==> config.mk <==
export PLATFORM = asap7
export DESIGN_NAME = busca_instrucao
export DESIGN_NICKNAME = d
export VERILOG_FILES = /design/src/rtl/busca_instrucao.sv
export SDC_FILE = /design/constraint.sdc
export NUM_CORES = 1
export LEC_CHECK = 0
export ABC_AREA = 0
export BUFFER_PORTS_ARGS = -buffer_cell BUFx3_ASAP7_75t_R
export CORE_MARGIN = 1
export CORE_UTILIZATION = 47
export CORNER = TC
export CTS_CLUSTER_DIAMETER = 15
export DETAILED_ROUTE_END_ITERATION = 16
export PLACE_DENSITY = 0.78
export SLEW_MARGIN = 20
export SYNTH_ARGS = -nofsm -noshare
export SYNTH_HDL_FRONTEND = slang
export SYNTH_SLANG_ARGS = --single-unit
==> constraint.sdc <==
# times in ps, capacitances in fF
create_clock -name clk -period 355 [get_ports clk]
set_input_delay 71 -clock clk [delete_from_list [all_inputs] [get_ports clk]]
set_output_delay 71 -clock clk [all_outputs]
set_load 1 [all_outputs]
==> src/rtl/busca_instrucao.sv <==
// Instruction fetch: one outstanding request, registered word out; >=2 cycles request to valid.
// Parar holds the output slot and blocks new requests; Desvio redirects and squashes in-flight data.
`timescale 1ns/1ps
module busca_instrucao #(
  parameter logic [31:0] PC_INICIAL = 32'h0000_0000
) (
  input  logic        clk,
  input  logic        rst_n,
  output logic        MemReq,
  output logic [31:0] MemEndereco,
  input  logic        MemAceito,
  input  logic        MemDadoValido,
  input  logic [31:0] MemDado,
  input  logic        Parar,
  input  logic        Desvio,
  input  logic [31:0] DesvioAlvo,
  output logic [31:0] Instrucao,
  output logic        InstrValida,
  output logic [31:0] PCAtual,
  output logic [31:0] PCMais4
);

  typedef enum logic {BUSCA = 1'b0, ESPERA = 1'b1} estado_t;

  localparam logic [31:0] PC_RST = {PC_INICIAL[31:2], 2'b00};

  estado_t     state_q, state_d;
  logic [31:0] pc_q, pc_d;
  logic [31:0] pc_atual_q, pc_atual_d;
  logic [31:0] instr_q, instr_d;
  logic        instr_vld_q, instr_vld_d;
  logic        descartar_q, descartar_d;
  logic        mem_req;

  always_ff @(posedge clk or negedge rst_n) begin
    if (!rst_n) begin
      state_q <= BUSCA;
    end else begin
      state_q <= state_d;
    end
  end

  always_comb begin
    state_d = state_q;
    case (state_q)
      BUSCA:  if (mem_req && MemAceito) state_d = ESPERA;
      ESPERA: if (MemDadoValido) state_d = BUSCA;
      default: state_d = BUSCA;
    endcase
  end

  // Request only when the slot is free or drains this edge; rst_n gates it while reset is held.
  always_comb begin
    mem_req = rst_n && (state_q == BUSCA) && !Desvio && (!instr_vld_q || !Parar);
  end

  always_comb begin
    pc_d        = pc_q;
    pc_atual_d  = pc_atual_q;
    instr_d     = instr_q;
    instr_vld_d = instr_vld_q;
    descartar_d = descartar_q;
    if (Desvio) begin
      pc_d        = {DesvioAlvo[31:2], 2'b00};
      instr_vld_d = 1'b0;
      // A word still in flight belongs to the old path and must be dropped when it lands.
      if (state_q == ESPERA) descartar_d = !MemDadoValido;
    end else begin
      if (instr_vld_q && !Parar) instr_vld_d = 1'b0;
      if ((state_q == ESPERA) && MemDadoValido) begin
        if (descartar_q) begin
          descartar_d = 1'b0;
        end else begin
          instr_d     = MemDado;
          pc_atual_d  = pc_q;
          instr_vld_d = 1'b1;
          pc_d        = pc_q + 32'd4;
        end
      end
    end
  end

  always_ff @(posedge clk or negedge rst_n) begin
    if (!rst_n) begin
      pc_q        <= PC_RST;
      pc_atual_q  <= PC_RST;
      instr_q     <= 32'h0;
      instr_vld_q <= 1'b0;
      descartar_q <= 1'b0;
    end else begin
      pc_q        <= pc_d;
      pc_atual_q  <= pc_atual_d;
      instr_q     <= instr_d;
      instr_vld_q <= instr_vld_d;
      descartar_q <= descartar_d;
    end
  end

  assign MemReq      = mem_req;
  assign MemEndereco = pc_q;
  assign Instrucao   = instr_q;
  assign InstrValida = instr_vld_q;
  assign PCAtual     = pc_atual_q;
  assign PCMais4     = pc_atual_q + 32'd4;

endmodule

* Yosys cells after proc, flatten, opt, wreduce, memory -nomap -nowiden
Cells that the tools add are included.
** Cells by class
- Add/sub/neg operators :: 2
- Multiply operators :: 0
- Div/mod/pow operators :: 0
- Order comparisons :: 0
- Equal/unequal tests :: 2
- Shift-type cells :: 0
- Mux-type cells :: 13
- Bitwise operators :: 3
- Reduce and logical (&&, ||, !) cells :: 15
** Operator list (count)
- $mux W32 :: 3
- $add A32 B3 Y32 const B :: 2
- $mux W1 :: 9
- $logic_and A1 B1 Y1 :: 6
- $logic_not A1 Y1 :: 4
- $reduce_and A2 Y1 :: 2
- $not A1 Y1 :: 3
- $reduce_and A3 Y1 :: 1
- $ne A2 B1 Y1 const B :: 1
- $ne A2 B2 Y1 const B :: 1
- $pmux W1 S2 :: 1
- $reduce_bool A2 Y1 :: 1
- $logic_or A1 B1 Y1 :: 1
** Storage, ports and cells
- Register bits :: 99
- Bits in latches :: 0
- Bits in writable memories :: 0
- ROM bits :: 0
- Bits of input ports :: 70
- Output and inout port bits :: 130
- Memories :: 0

* Logic depth before layout (Yosys ltp)
Gate-level depths: netlist (run 1).
- Depth in word-level cells :: 7
- Depth in mapped cells :: 6
- Mapped depth without buffers :: 5

* Least setup slack after synthesis (run 1)
OpenSTA, ideal clock, no wires.
- Path type :: register -> output
- Start :: reg pc_atual_q[2], in the netlist PCAtual[2]
- End :: out PCMais4[28]
- Arrival :: 297.5 ps
- Required time :: 284.0 ps
- Setup slack :: -13.5 ps
- Cell stages (with the launch flop) :: 7
- Path buffers :: 1
- Cells stage by stage :: DFFASRHQNx1 -> OR5x1 -> OR3x2 -> OR3x1 -> BUFx6f -> OR4x1 -> XNOR2x1
** Between the ends
- Longest elaborated chain between the ends :: 1
** Ends and longest elaborated chain
- from (decl) :: RTL line 29 : logic [31:0] pc_atual_q, pc_atual_d;
- from (signal assigned) :: RTL line 92 : pc_atual_q <= pc_atual_d;
- $add A32 B3 Y32 :: RTL line 104 : assign PCMais4 = pc_atual_q + 32'd4;
- to (decl) :: RTL line 20 : output logic [31:0] PCMais4
Every way passes these cells.

* Worst setup path in the final report (run 1)
- Start :: reg pc_atual_q[6], in the netlist PCAtual[6]
- End :: out PCMais4[28]
Same word-level chain as after synthesis.

==> results.tsv, run 1 <==
stage	metric	value	unit
clock_network	clkLatencyLatePin	65	ps
floorplanning	initial_core_util	0.4798	
layout	final_cells	969	
synthesis	syn_area	77.92	um2
min_path	min_from	MemAceito	
global_route	grt_usage	0.1049	
synthesis	synthXorXnorAreaFrac	0.09169	
synthesis	syn_inst	568	
floorplanning	rows	47	
floorplanning	core_area	162.4	um2
synthesis	ys_seq_elements	95	
global_route	grt_pass1_vias	5844	
placed_design	post-dp-hpwl	1507	um
synthesis	synth_largest_type_area_fraction	0.4622	
setup_path	cp_max_fo	5	
setup_path	r2r_setup_slack	26	ps
routing	drtIter0Drc	153	
run	maxCapViolCount	0	
power_and_ir_drop	irDropWorstVdd	2861	uV
timing	finalSetupViolCount	25	
layout	area_growth	33.79	%
setup_path	startpoint_type	register	
power_and_ir_drop	power_leakage	78.53	nW
clock_network	numCtsBuffers	9	
synthesis	synthAdderAreaFrac	0	
setup_path	r2r-start	MemEndereco[3]	
timing	slew_headroom	0.4365	
outcome	status	finished, violations left	
synthesis	yosys.area_share.simple	0.2176	
routing	routedWlPerCell	1.970	um
synthesis	synth_flop_cell	DFFASRHQNx1	
synthesis	yosysUniqueCellTypes	28	
synthesis	synth_compound_area_frac	0.1385	
layout	nets	941	
global_route	grt_max_degree	63	
timing	rsz0062_at_grt	yes	
routing	first_pass_iters	3	
min_path	min_to	state_q	
clock_network	path_clk_slew	26	ps
clock_network	hold_buffers	0	
layout	fillers	863	
outcome	failed_checks	setup timing	
timing	maxSlewViolCount	0	
synthesis	yosysSeqAreaShare	0.4622	
min_path	hold_path.class	in2reg	
placed_design	place_inst	949	
setup_path	cp.required	284	ps
routing	drt_wl_total	1909	um
synthesis	yosysTopAreaCell	DFFASRHQNx1	
clock_network	cts_root_buf	BUFx4	
floorplanning	die_area	221.3	um2
setup_path	worstSetupPathType	reg2out	
power_and_ir_drop	powerDensity	11940	nW/um2
routing	drc	0	
timing	fmax	2261	MHz
synthesis	synthArstFlopShare	1.000	
floorplanning	die_w	14.88	um
global_route	grt_pass1_wl	3004	um
global_route	grt.overflow.total	0	
synthesis	synth_common_cells	98 x INVx1, 95 x DFFASRHQNx1, 63 x AND2x2	
routing	detail-route-antenna-nets	0	
timing	worst_slew_pin_slew	180.3	ps
layout	multi_input_area	34.89	um2
floorplanning	ios	200	
timing	hold_violations	0	
min_path	min_path_cells	2	
setup_path	ff2ff_path_depth	5	
layout	ff_latch_area	36.01	um2
clock_network	cts_tree	done	
power_and_ir_drop	power	1.245	mW
clock_network	cts_buffer_depth	2	
timing	fin_crit_sh	1.246	
synthesis	avgSynthCellArea	0.1372	um2
placed_design	place_congestion	0.5889	
synthesis	synth_most_common_cell	INVx1	
clock_network	clock_sinks	95	
timing	fin_ws	-87.22	ps
timing	fin_skew	5.093	ps
floorplanning	die_y	14.88	um
setup_path	reg2reg_to	MemEndereco[31]	
synthesis	yosys-top-cells-area	DFFASRHQNx1 46%, XNOR2x2 7.6%, AND2x2 7.1%	
setup_path	crit_arrival	371	ps
routing	vias	6244	
synthesis	synth_warnings	1	
layout	diodes	0	
setup_path	worst_setup_path_end_kind	output pin	
routing	viasPerCell	6.444	
layout	drive_gt1_frac	0.4491	
setup_path	setup.worst_path.start	PCAtual[6]	
synthesis	synth_comb_area_leader	simple AND/OR/NAND/NOR gates	
timing	period_needed	442.2	ps
clock_network	cts-htree-levels	3	
placed_design	numPortBuffers	191	
layout	final_util	0.6419	
==> worst max-delay path: stages, from the launching register on <==
cell and delay (ps):
DFFASRHQNx1 65, OR5x1 58, OR3x2 39, OR3x1 34, BUFx6f 22, OR4x1 44, XNOR2x1 24, BUFx3 19
==> per-layer routing <==
| metal | wire length, um | part of all wire | GRT usage | up-vias |
|---|---|---|---|---|
| M7 | 0 | 0 | 0 | - |
| M6 | 0 | 0 | 0 | 0 |
| M5 | 78 | 0.041 | 0.03522 | 0 |
| M4 | 233 | 0.12 | 0.03402 | 104 |
| M3 | 928 | 0.49 | 0.2095 | 505 |
| M2 | 669 | 0.35 | 0.2348 | 3292 |
| M1 | - | - | - | 2343 |
==> flip-flops by register name, indices dropped and copies added (netlist names) <==
name         count
descartar_q      1
MemEndereco     30
Instrucao       32
InstrValida      1
PCAtual         30
state_q          1
==> cell type report <==
type	count	share of cell area
Timing Repair Buffer	228	0.1941
Tap cell	94	0.02629
Clock buffer	15	0.01594
Inverter	98	0.04112
Tie cell	101	0.04238
Sequential cell	95	0.3455
Multi-Input combinational cell	338	0.3347
==> cells in the final DEF, fill, tap and decap left out, types with 2 or more instances in the layout <==
| cell type | Yosys | final |
|---|---|---|
| BUFx3 | 1 | 223 |
| OR5x1 | 15 | 15 |
| OA21x2 | 34 | 34 |
| TIELOx1 | 1 | 6 |
| XNOR2x2 | 37 | 37 |
| NOR2x1 | 3 | 3 |
| INVx1 | 98 | 98 |
| AO22x1 | 2 | 2 |
| BUFx2 | 33 | 3 |
| AND3x1 | 2 | 2 |
| OAI21x1 | 12 | 12 |
| TIEHIx1 | 1 | 95 |
| DFFASRHQNx1 | 95 | 95 |
| AO21x1 | 60 | 60 |
| BUFx8 | 0 | 3 |
| XNOR2x1 | 6 | 6 |
| BUFx4 | 0 | 9 |
| OR2x2 | 13 | 13 |
| OR4x1 | 28 | 28 |
| OR3x1 | 55 | 55 |
| AND2x2 | 63 | 63 |
| BUFx6f | 1 | 5 |
==> cell families after synthesis <==
kind of cell / Yosys count
simple gates: 183
buf+inv: 133
flops: 95
xor+xnor: 44
other cells: 2
compound gates: 111
==> timing repair <==
action	CTS	global route
resized for setup	4	0
setup buffers	5	0
endpoints found under the setup margin	24	25
cloned	0	0
pin swaps	11	5
==> worst max path at each step <==
| stage | end | slack, ps | depth (start not counted) |
|---|---|---|---|
| detailed placement | PCMais4[28] | -14 | 7 |
| floorplan | PCMais4[28] | -13 | 6 |
| CTS | PCMais4[28] | -88 | 7 |
| finish | PCMais4[28] | -87 | 7 |
| global route | PCMais4[28] | -100 | 7 |
| global placement | PCMais4[28] | -11 | 7 |
==> through the flow <==
step | hold WS (ps) | TNS, ps | setup slack (ps) | area, um2
after global routing | 17.21 | -1805 | -100.1 | 104.2
final | 22.41 | -1536 | -87.22 | 104.2
after detailed placement | 70.35 | -61.80 | -13.55 | 102.0
after CTS | 20.41 | -1562 | -88.08 | 104.2
after global placement | 70.05 | -43.79 | -11.35 | 102.0
after floorplan | 49.84 | -53.76 | -13.49 | 82.25
==> power breakdown <==
group	total (mW)	internal, mW	switching, mW
sequential	0.455	0.404	0.0510
combinational	0.612	0.359	0.252
clock	0.178	0.0821	0.0958
No activity file was read; power rests on OpenSTA's default activity.
==> run 2: changes to the inputs <==
- BUFFER_PORTS_ARGS: -buffer_cell BUFx3_ASAP7_75t_R -> -buffer_cell BUFx2_ASAP7_75t_R
==> results.tsv, run 2 (synthesis gave the netlist of run 1 again) <==
stage	metric	value	unit
outcome	status	finished, violations left	
outcome	failed_checks	setup timing	
global_route	top_usage_layer	M2	
layout	nets	944	
run	maxCapViolCount	0	
routing	viasPerCell	6.404	
setup_path	worst_setup_path_end_kind	output pin	
timing	finalSetupViolCount	25	
setup_path	startpoint_type	register	
timing	rsz0062_at_grt	yes	
layout	final_util	0.6278	
routing	routedWlPerCell	1.876	um
min_path	hold_path.class	in2async	
layout	final_common_cell	BUFx2	
routing	wl_m3	835	um
layout	diodes	0	
clock_network	cts_buffer_depth	2	
setup_path	cp.required	284	ps
routing	routedLengthm2	703	um
layout	layout_common_cells	178 x BUFx2, 98 x INVx1, 95 x DFFASRHQNx1, 95 x TIEHIx1, 63 x AND2x2	
layout	fillers	900	
floorplanning	core_area	162.4	um2
routing	drc	0	
routing	drt_wl_total	1823	um
timing	fin_skew	4.265	ps
timing	hold_violations	0	
setup_path	crit_arrival	365	ps
setup_path	cp_max_fo	4	
routing	detail-route-antenna-nets	0	
setup_path	worstSetupPathType	reg2out	
global_route	m2_usage	0.2376	
floorplanning	die_area	221.3	um2
setup_path	r2r-start	MemEndereco[3]	
clock_network	numCtsBuffers	9	
power_and_ir_drop	irDropWorstVdd	2852	uV
layout	largest_register_ffs	32	
clock_network	clkLatencyLatePin	65	ps
timing	fmax	2292	MHz
layout	design_area	102.0	um2
setup_path	reg2reg_to	MemEndereco[21]	
placed_design	numPortBuffers	191	
floorplanning	rows	47	
floorplanning	die_w	14.88	um
placed_design	place_inst	952	
setup_path	ff2ff_path_depth	5	
routing	drtIter0Drc	211	
power_and_ir_drop	power	1.191	mW
layout	drive_gt1_frac	0.4510	
global_route	grt_max_degree	88	
routing	route.m4.wl	217	um
clock_network	cts_root_buf	BUFx4	
placed_design	place_congestion	0.5773	
global_route	grt.overflow.total	0	
global_route	grt_pass1_vias	5638	
floorplanning	die_y	14.88	um
global_route	grtUsagem3	0.1858	
clock_network	clock_sinks	95	
clock_network	cts-htree-levels	3	
global_route	gr-usage-m4	0.03702	
clock_network	path_clk_slew	25	ps
power_and_ir_drop	power_leakage	72.83	nW
timing	period_needed	436.3	ps
routing	first_pass_iters	4	
power_and_ir_drop	powerDensity	11680	nW/um2
timing	maxSlewViolCount	0	
setup_path	crit_end	PCMais4[22]	
timing	fin_ws	-81.28	ps
layout	area_growth	30.86	%
setup_path	setup.worst_path.start	PCAtual[2]	
global_route	grt_pass1_wl	2860	um
placed_design	post-dp-hpwl	1419	um
floorplanning	ios	200	
timing	worst_slew_pin_slew	182.7	ps
floorplanning	initial_core_util	0.4798	
setup_path	r2r_setup_slack	32	ps
timing	slew_headroom	0.4292	
routing	vias	6225	
layout	final_cells	972	
placed_design	post_dp_cell_area	99.46	um2
clock_network	cts_tree	done	
global_route	grt_usage	0.09965	
timing	fin_crit_sh	1.229	
-- run 2: changes by cell type in the layout (fill, tap and decap cells not counted), sizes merged --
cell,delta
BUF,+3
-- run 2: worst max-delay path, cell delays in order, from the launching register on --
cell         delay, ps
DFFASRHQNx1         64
OR5x1               58
OR3x2               40
BUFx3               23
OR2x2               28
OR4x1               40
XNOR2x2             29
BUFx2               18
-- run 2: where the power goes --
group	leakage [nW]	total (mW)	switching [mW]	internal, mW
combinational	54.3	0.559	0.244	0.315
clock	2.00	0.179	0.0965	0.0821
sequential	16.5	0.454	0.0492	0.404
-- run 2: layout make-up --
cell class                 instances  area [um2]  area share
tap                               94       2.741     0.02688
multi-input combinational        338       34.89      0.3422
sequential                        95       36.01      0.3532
timing repair buffer             231       17.95      0.1760
tie                              101       4.418     0.04333
inverter                          98       4.287     0.04204
clock buffer                      15       1.662     0.01630
-- run 2: metrics by stage --
step                      worst slack, ps  TNS (ps)  hold WS, ps
after CTS                          -83.74     -1488        11.61
final                              -81.28     -1504        13.08
after global placement             -7.678    -19.45        69.44
after floorplan                    -13.49    -53.76        49.84
after global routing               -95.59     -1829        8.231
after detailed placement           -9.777    -29.94        69.65
-- run 2: routing by layer --
metal | share of wire | vias up
M6 | 0 | 0
M4 | 0.12 | 102
M1 | - | 2349
M3 | 0.46 | 467
M5 | 0.037 | 0
M7 | 0 | -
M2 | 0.39 | 3307
-- run 2: how the worst min path moves through the flow --
stage	start	to	slack [ps]	cells past startpoint
2_1_floorplan	rst_n	InstrValida	50	0
3_3_place_gp	Instrucao[16]	Instrucao[16]	69	2
3_5_place_dp	Instrucao[7]	Instrucao[7]	70	2
4_1_cts	rst_n	Instrucao[31]	12	2
5_1_grt	rst_n	Instrucao[29]	8	2
6_report	rst_n	Instrucao[29]	13	2
-- run 2: repair_timing --
item | 4_1_cts | 5_1_grt
resized for setup | 20 | 2
endpoints found under the hold margin | 8 | 0
endpoints found under the setup margin | 24 | 25
setup buffers | 3 | 2
pin swaps | 14 | 4
hold buffers | 1 | 0
==> run 3: changes to the inputs <==
- CORE_MARGIN: 1 -> 2
- SKIP_LAST_GASP: not set -> 1
==> results.tsv, run 3 (synthesis gave the netlist of run 1 again) <==
stage	metric	value	unit
timing	whs	20.69	ps
timing	maxSlewViolCount	0	
placed_design	post-dp-hpwl	1628	um
floorplanning	die_y	16.88	um
clock_network	cts_root_buf	BUFx4	
min_path	min_from	DesvioAlvo[13]	
clock_network	cts_buffer_depth	2	
min_path	min_path_cells	2	
layout	diodes	0	
setup_path	worstSetupPathType	reg2out	
power_and_ir_drop	p_switching	0.4078	mW
routing	routedLengthm2	733	um
global_route	grt_pass1_vias	5678	
global_route	grt_pass1_wl	3101	um
clock_network	cts_tree	done	
layout	largest_register_ffs	32	
layout	layout_common_cells	169 x BUFx2, 98 x INVx1, 95 x DFFASRHQNx1, 95 x TIEHIx1, 63 x AND2x2	
layout	final_cells	969	
routing	drc	0	
power_and_ir_drop	internal-power	0.8046	mW
setup_path	crit_chain	OR5x1, OR3x2, OR3x2, OR4x1, XNOR2x1, BUFx3	
floorplanning	initial_core_util	0.4798	
min_path	hold_path.class	in2reg	
setup_path	cp.required	284	ps
clock_network	clkLatencyLatePin	66	ps
setup_path	slowest_delay	65	ps
power_and_ir_drop	irDropWorstVdd	3408	uV
timing	fmax	2300	MHz
placed_design	place_inst	948	
timing	fin_skew	4.105	ps
floorplanning	core_area	162.4	um2
routing	drtIter0Drc	149	
layout	area_growth	30.88	%
floorplanning	die_area	284.8	um2
global_route	grt_max_degree	66	
routing	drt_wl_total	2054	um
setup_path	startpoint_type	register	
timing	rsz0062_at_grt	yes	
clock_network	cts-htree-levels	3	
setup_path	crit_family	simple AND/OR/NAND/NOR gates	
routing	routedWlPerCell	2.120	um
power_and_ir_drop	clkPwrFrac	0.160	
setup_path	worst_setup_path_end_kind	output pin	
min_path	min_to	MemEndereco[13]	
power_and_ir_drop	power	1.213	mW
layout	nets	940	
global_route	grt_usage	0.08579	
routing	vias	6227	
clock_network	clock_sinks	95	
layout	final_common_cell	BUFx2	
placed_design	numPortBuffers	191	
setup_path	r2r-start	MemEndereco[3]	
setup_path	cpMostUsedCell	OR3x2	
power_and_ir_drop	pwr-share-comb	0.465	
routing	wl_m3	915	um
timing	period_needed	434.8	ps
routing	viasPerCell	6.426	
routing	detail-route-antenna-nets	0	
placed_design	place_congestion	0.5856	
routing	first_pass_iters	4	
floorplanning	rows	47	
timing	fin_crit_sh	1.225	
clock_network	hold_buffers	0	
setup_path	cp_slowest_cell	DFFASRHQNx1	
power_and_ir_drop	swShare	0.3363	
floorplanning	ios	200	
power_and_ir_drop	power_leakage	73.09	nW
setup_path	cp_max_fo	7	
placed_design	dp_slack	-15.28	ps
timing	fin_ws	-79.85	ps
clock_network	path_clk_slew	28	ps
floorplanning	die_w	16.88	um
outcome	failed_checks	setup timing	
timing	hold_violations	0	
outcome	status	finished, violations left	
layout	drive_gt1_frac	0.4503	
timing	slew_headroom	0.3714	
setup_path	ff2ff_path_depth	5	
timing	worst_slew_pin_slew	201.1	ps
layout	final_util	0.6279	
clock_network	numCtsBuffers	9	
power_and_ir_drop	p_seq_frac	0.375	
setup_path	reg2reg_to	MemEndereco[19]	
routing	route.m4.wl	299	um
run	maxCapViolCount	0	
setup_path	crit_arrival	364	ps
global_route	grt.overflow.total	0	
setup_path	r2r_setup_slack	31	ps
power_and_ir_drop	powerDensity	11890	nW/um2
timing	finalSetupViolCount	24	
setup_path	critical_path_buf_inv_count	1	
## run 3: timing repair
item | 4_1_cts | 5_1_grt
cloned | 0 | 0
gates resized for setup | 24 | 7
pin swaps | 16 | 10
setup buffers | 4 | 3
setup endpoints to repair | 24 | 25
## run 3: final cells by class
type | count | area, um2
timing repair buffer | 227 | 17.76
fill | 912 | 60.43
multi-input combinational | 338 | 34.90
tap | 94 | 2.741
tie | 101 | 4.418
inverter | 98 | 4.287
clock buffer | 13 | 1.575
sequential | 95 | 36.01
clock inverter | 3 | 0.2770
## run 3: worst register-to-register path, stage by stage (launching register included)
cell and delay (ps):
DFFASRHQNx1 77, OR3x1 49, OR4x1 74, OR5x1 59
XNOR2x2 32, AO21x1 18
## run 3: per-stage QoR
step | area [um2] | setup TNS [ps]
global placement | 99.17 | -68.62
detailed placement | 99.17 | -90.18
global route | 102.0 | -1726
finish | 102.0 | -1462
floorplan | 82.25 | -53.76
CTS | 101.8 | -1635
## run 3: power groups by stage
stage	clock network [mW]	logic, mW	registers, mW
finish	0.194	0.564	0.455
detailed placement	0	0.554	0.465
floorplan	0	0.301	0.469
global placement	0	0.551	0.462
global route	0.206	0.594	0.460
CTS	0.196	0.567	0.455
## run 3: worst max path at each step
stage                           from           to  slack (ps)  cells after the start
after global placement    PCAtual[6]  PCMais4[31]         -13                      6
after global routing      PCAtual[6]  PCMais4[31]         -93                      6
after detailed placement  PCAtual[6]  PCMais4[31]         -15                      6
final                     PCAtual[6]  PCMais4[31]         -80                      6
after CTS                 PCAtual[2]  PCMais4[28]         -88                      6
after floorplan           PCAtual[2]  PCMais4[28]         -13                      6
## run 3: layer usage
metal,GRT usage,part of all wire,up-vias
M4,0.03952,0.15,101
M7,0,0,-
M5,0.02828,0.052,0
M6,0,0,0
M3,0.1603,0.45,503
M1,-,-,2343
M2,0.1940,0.36,3280
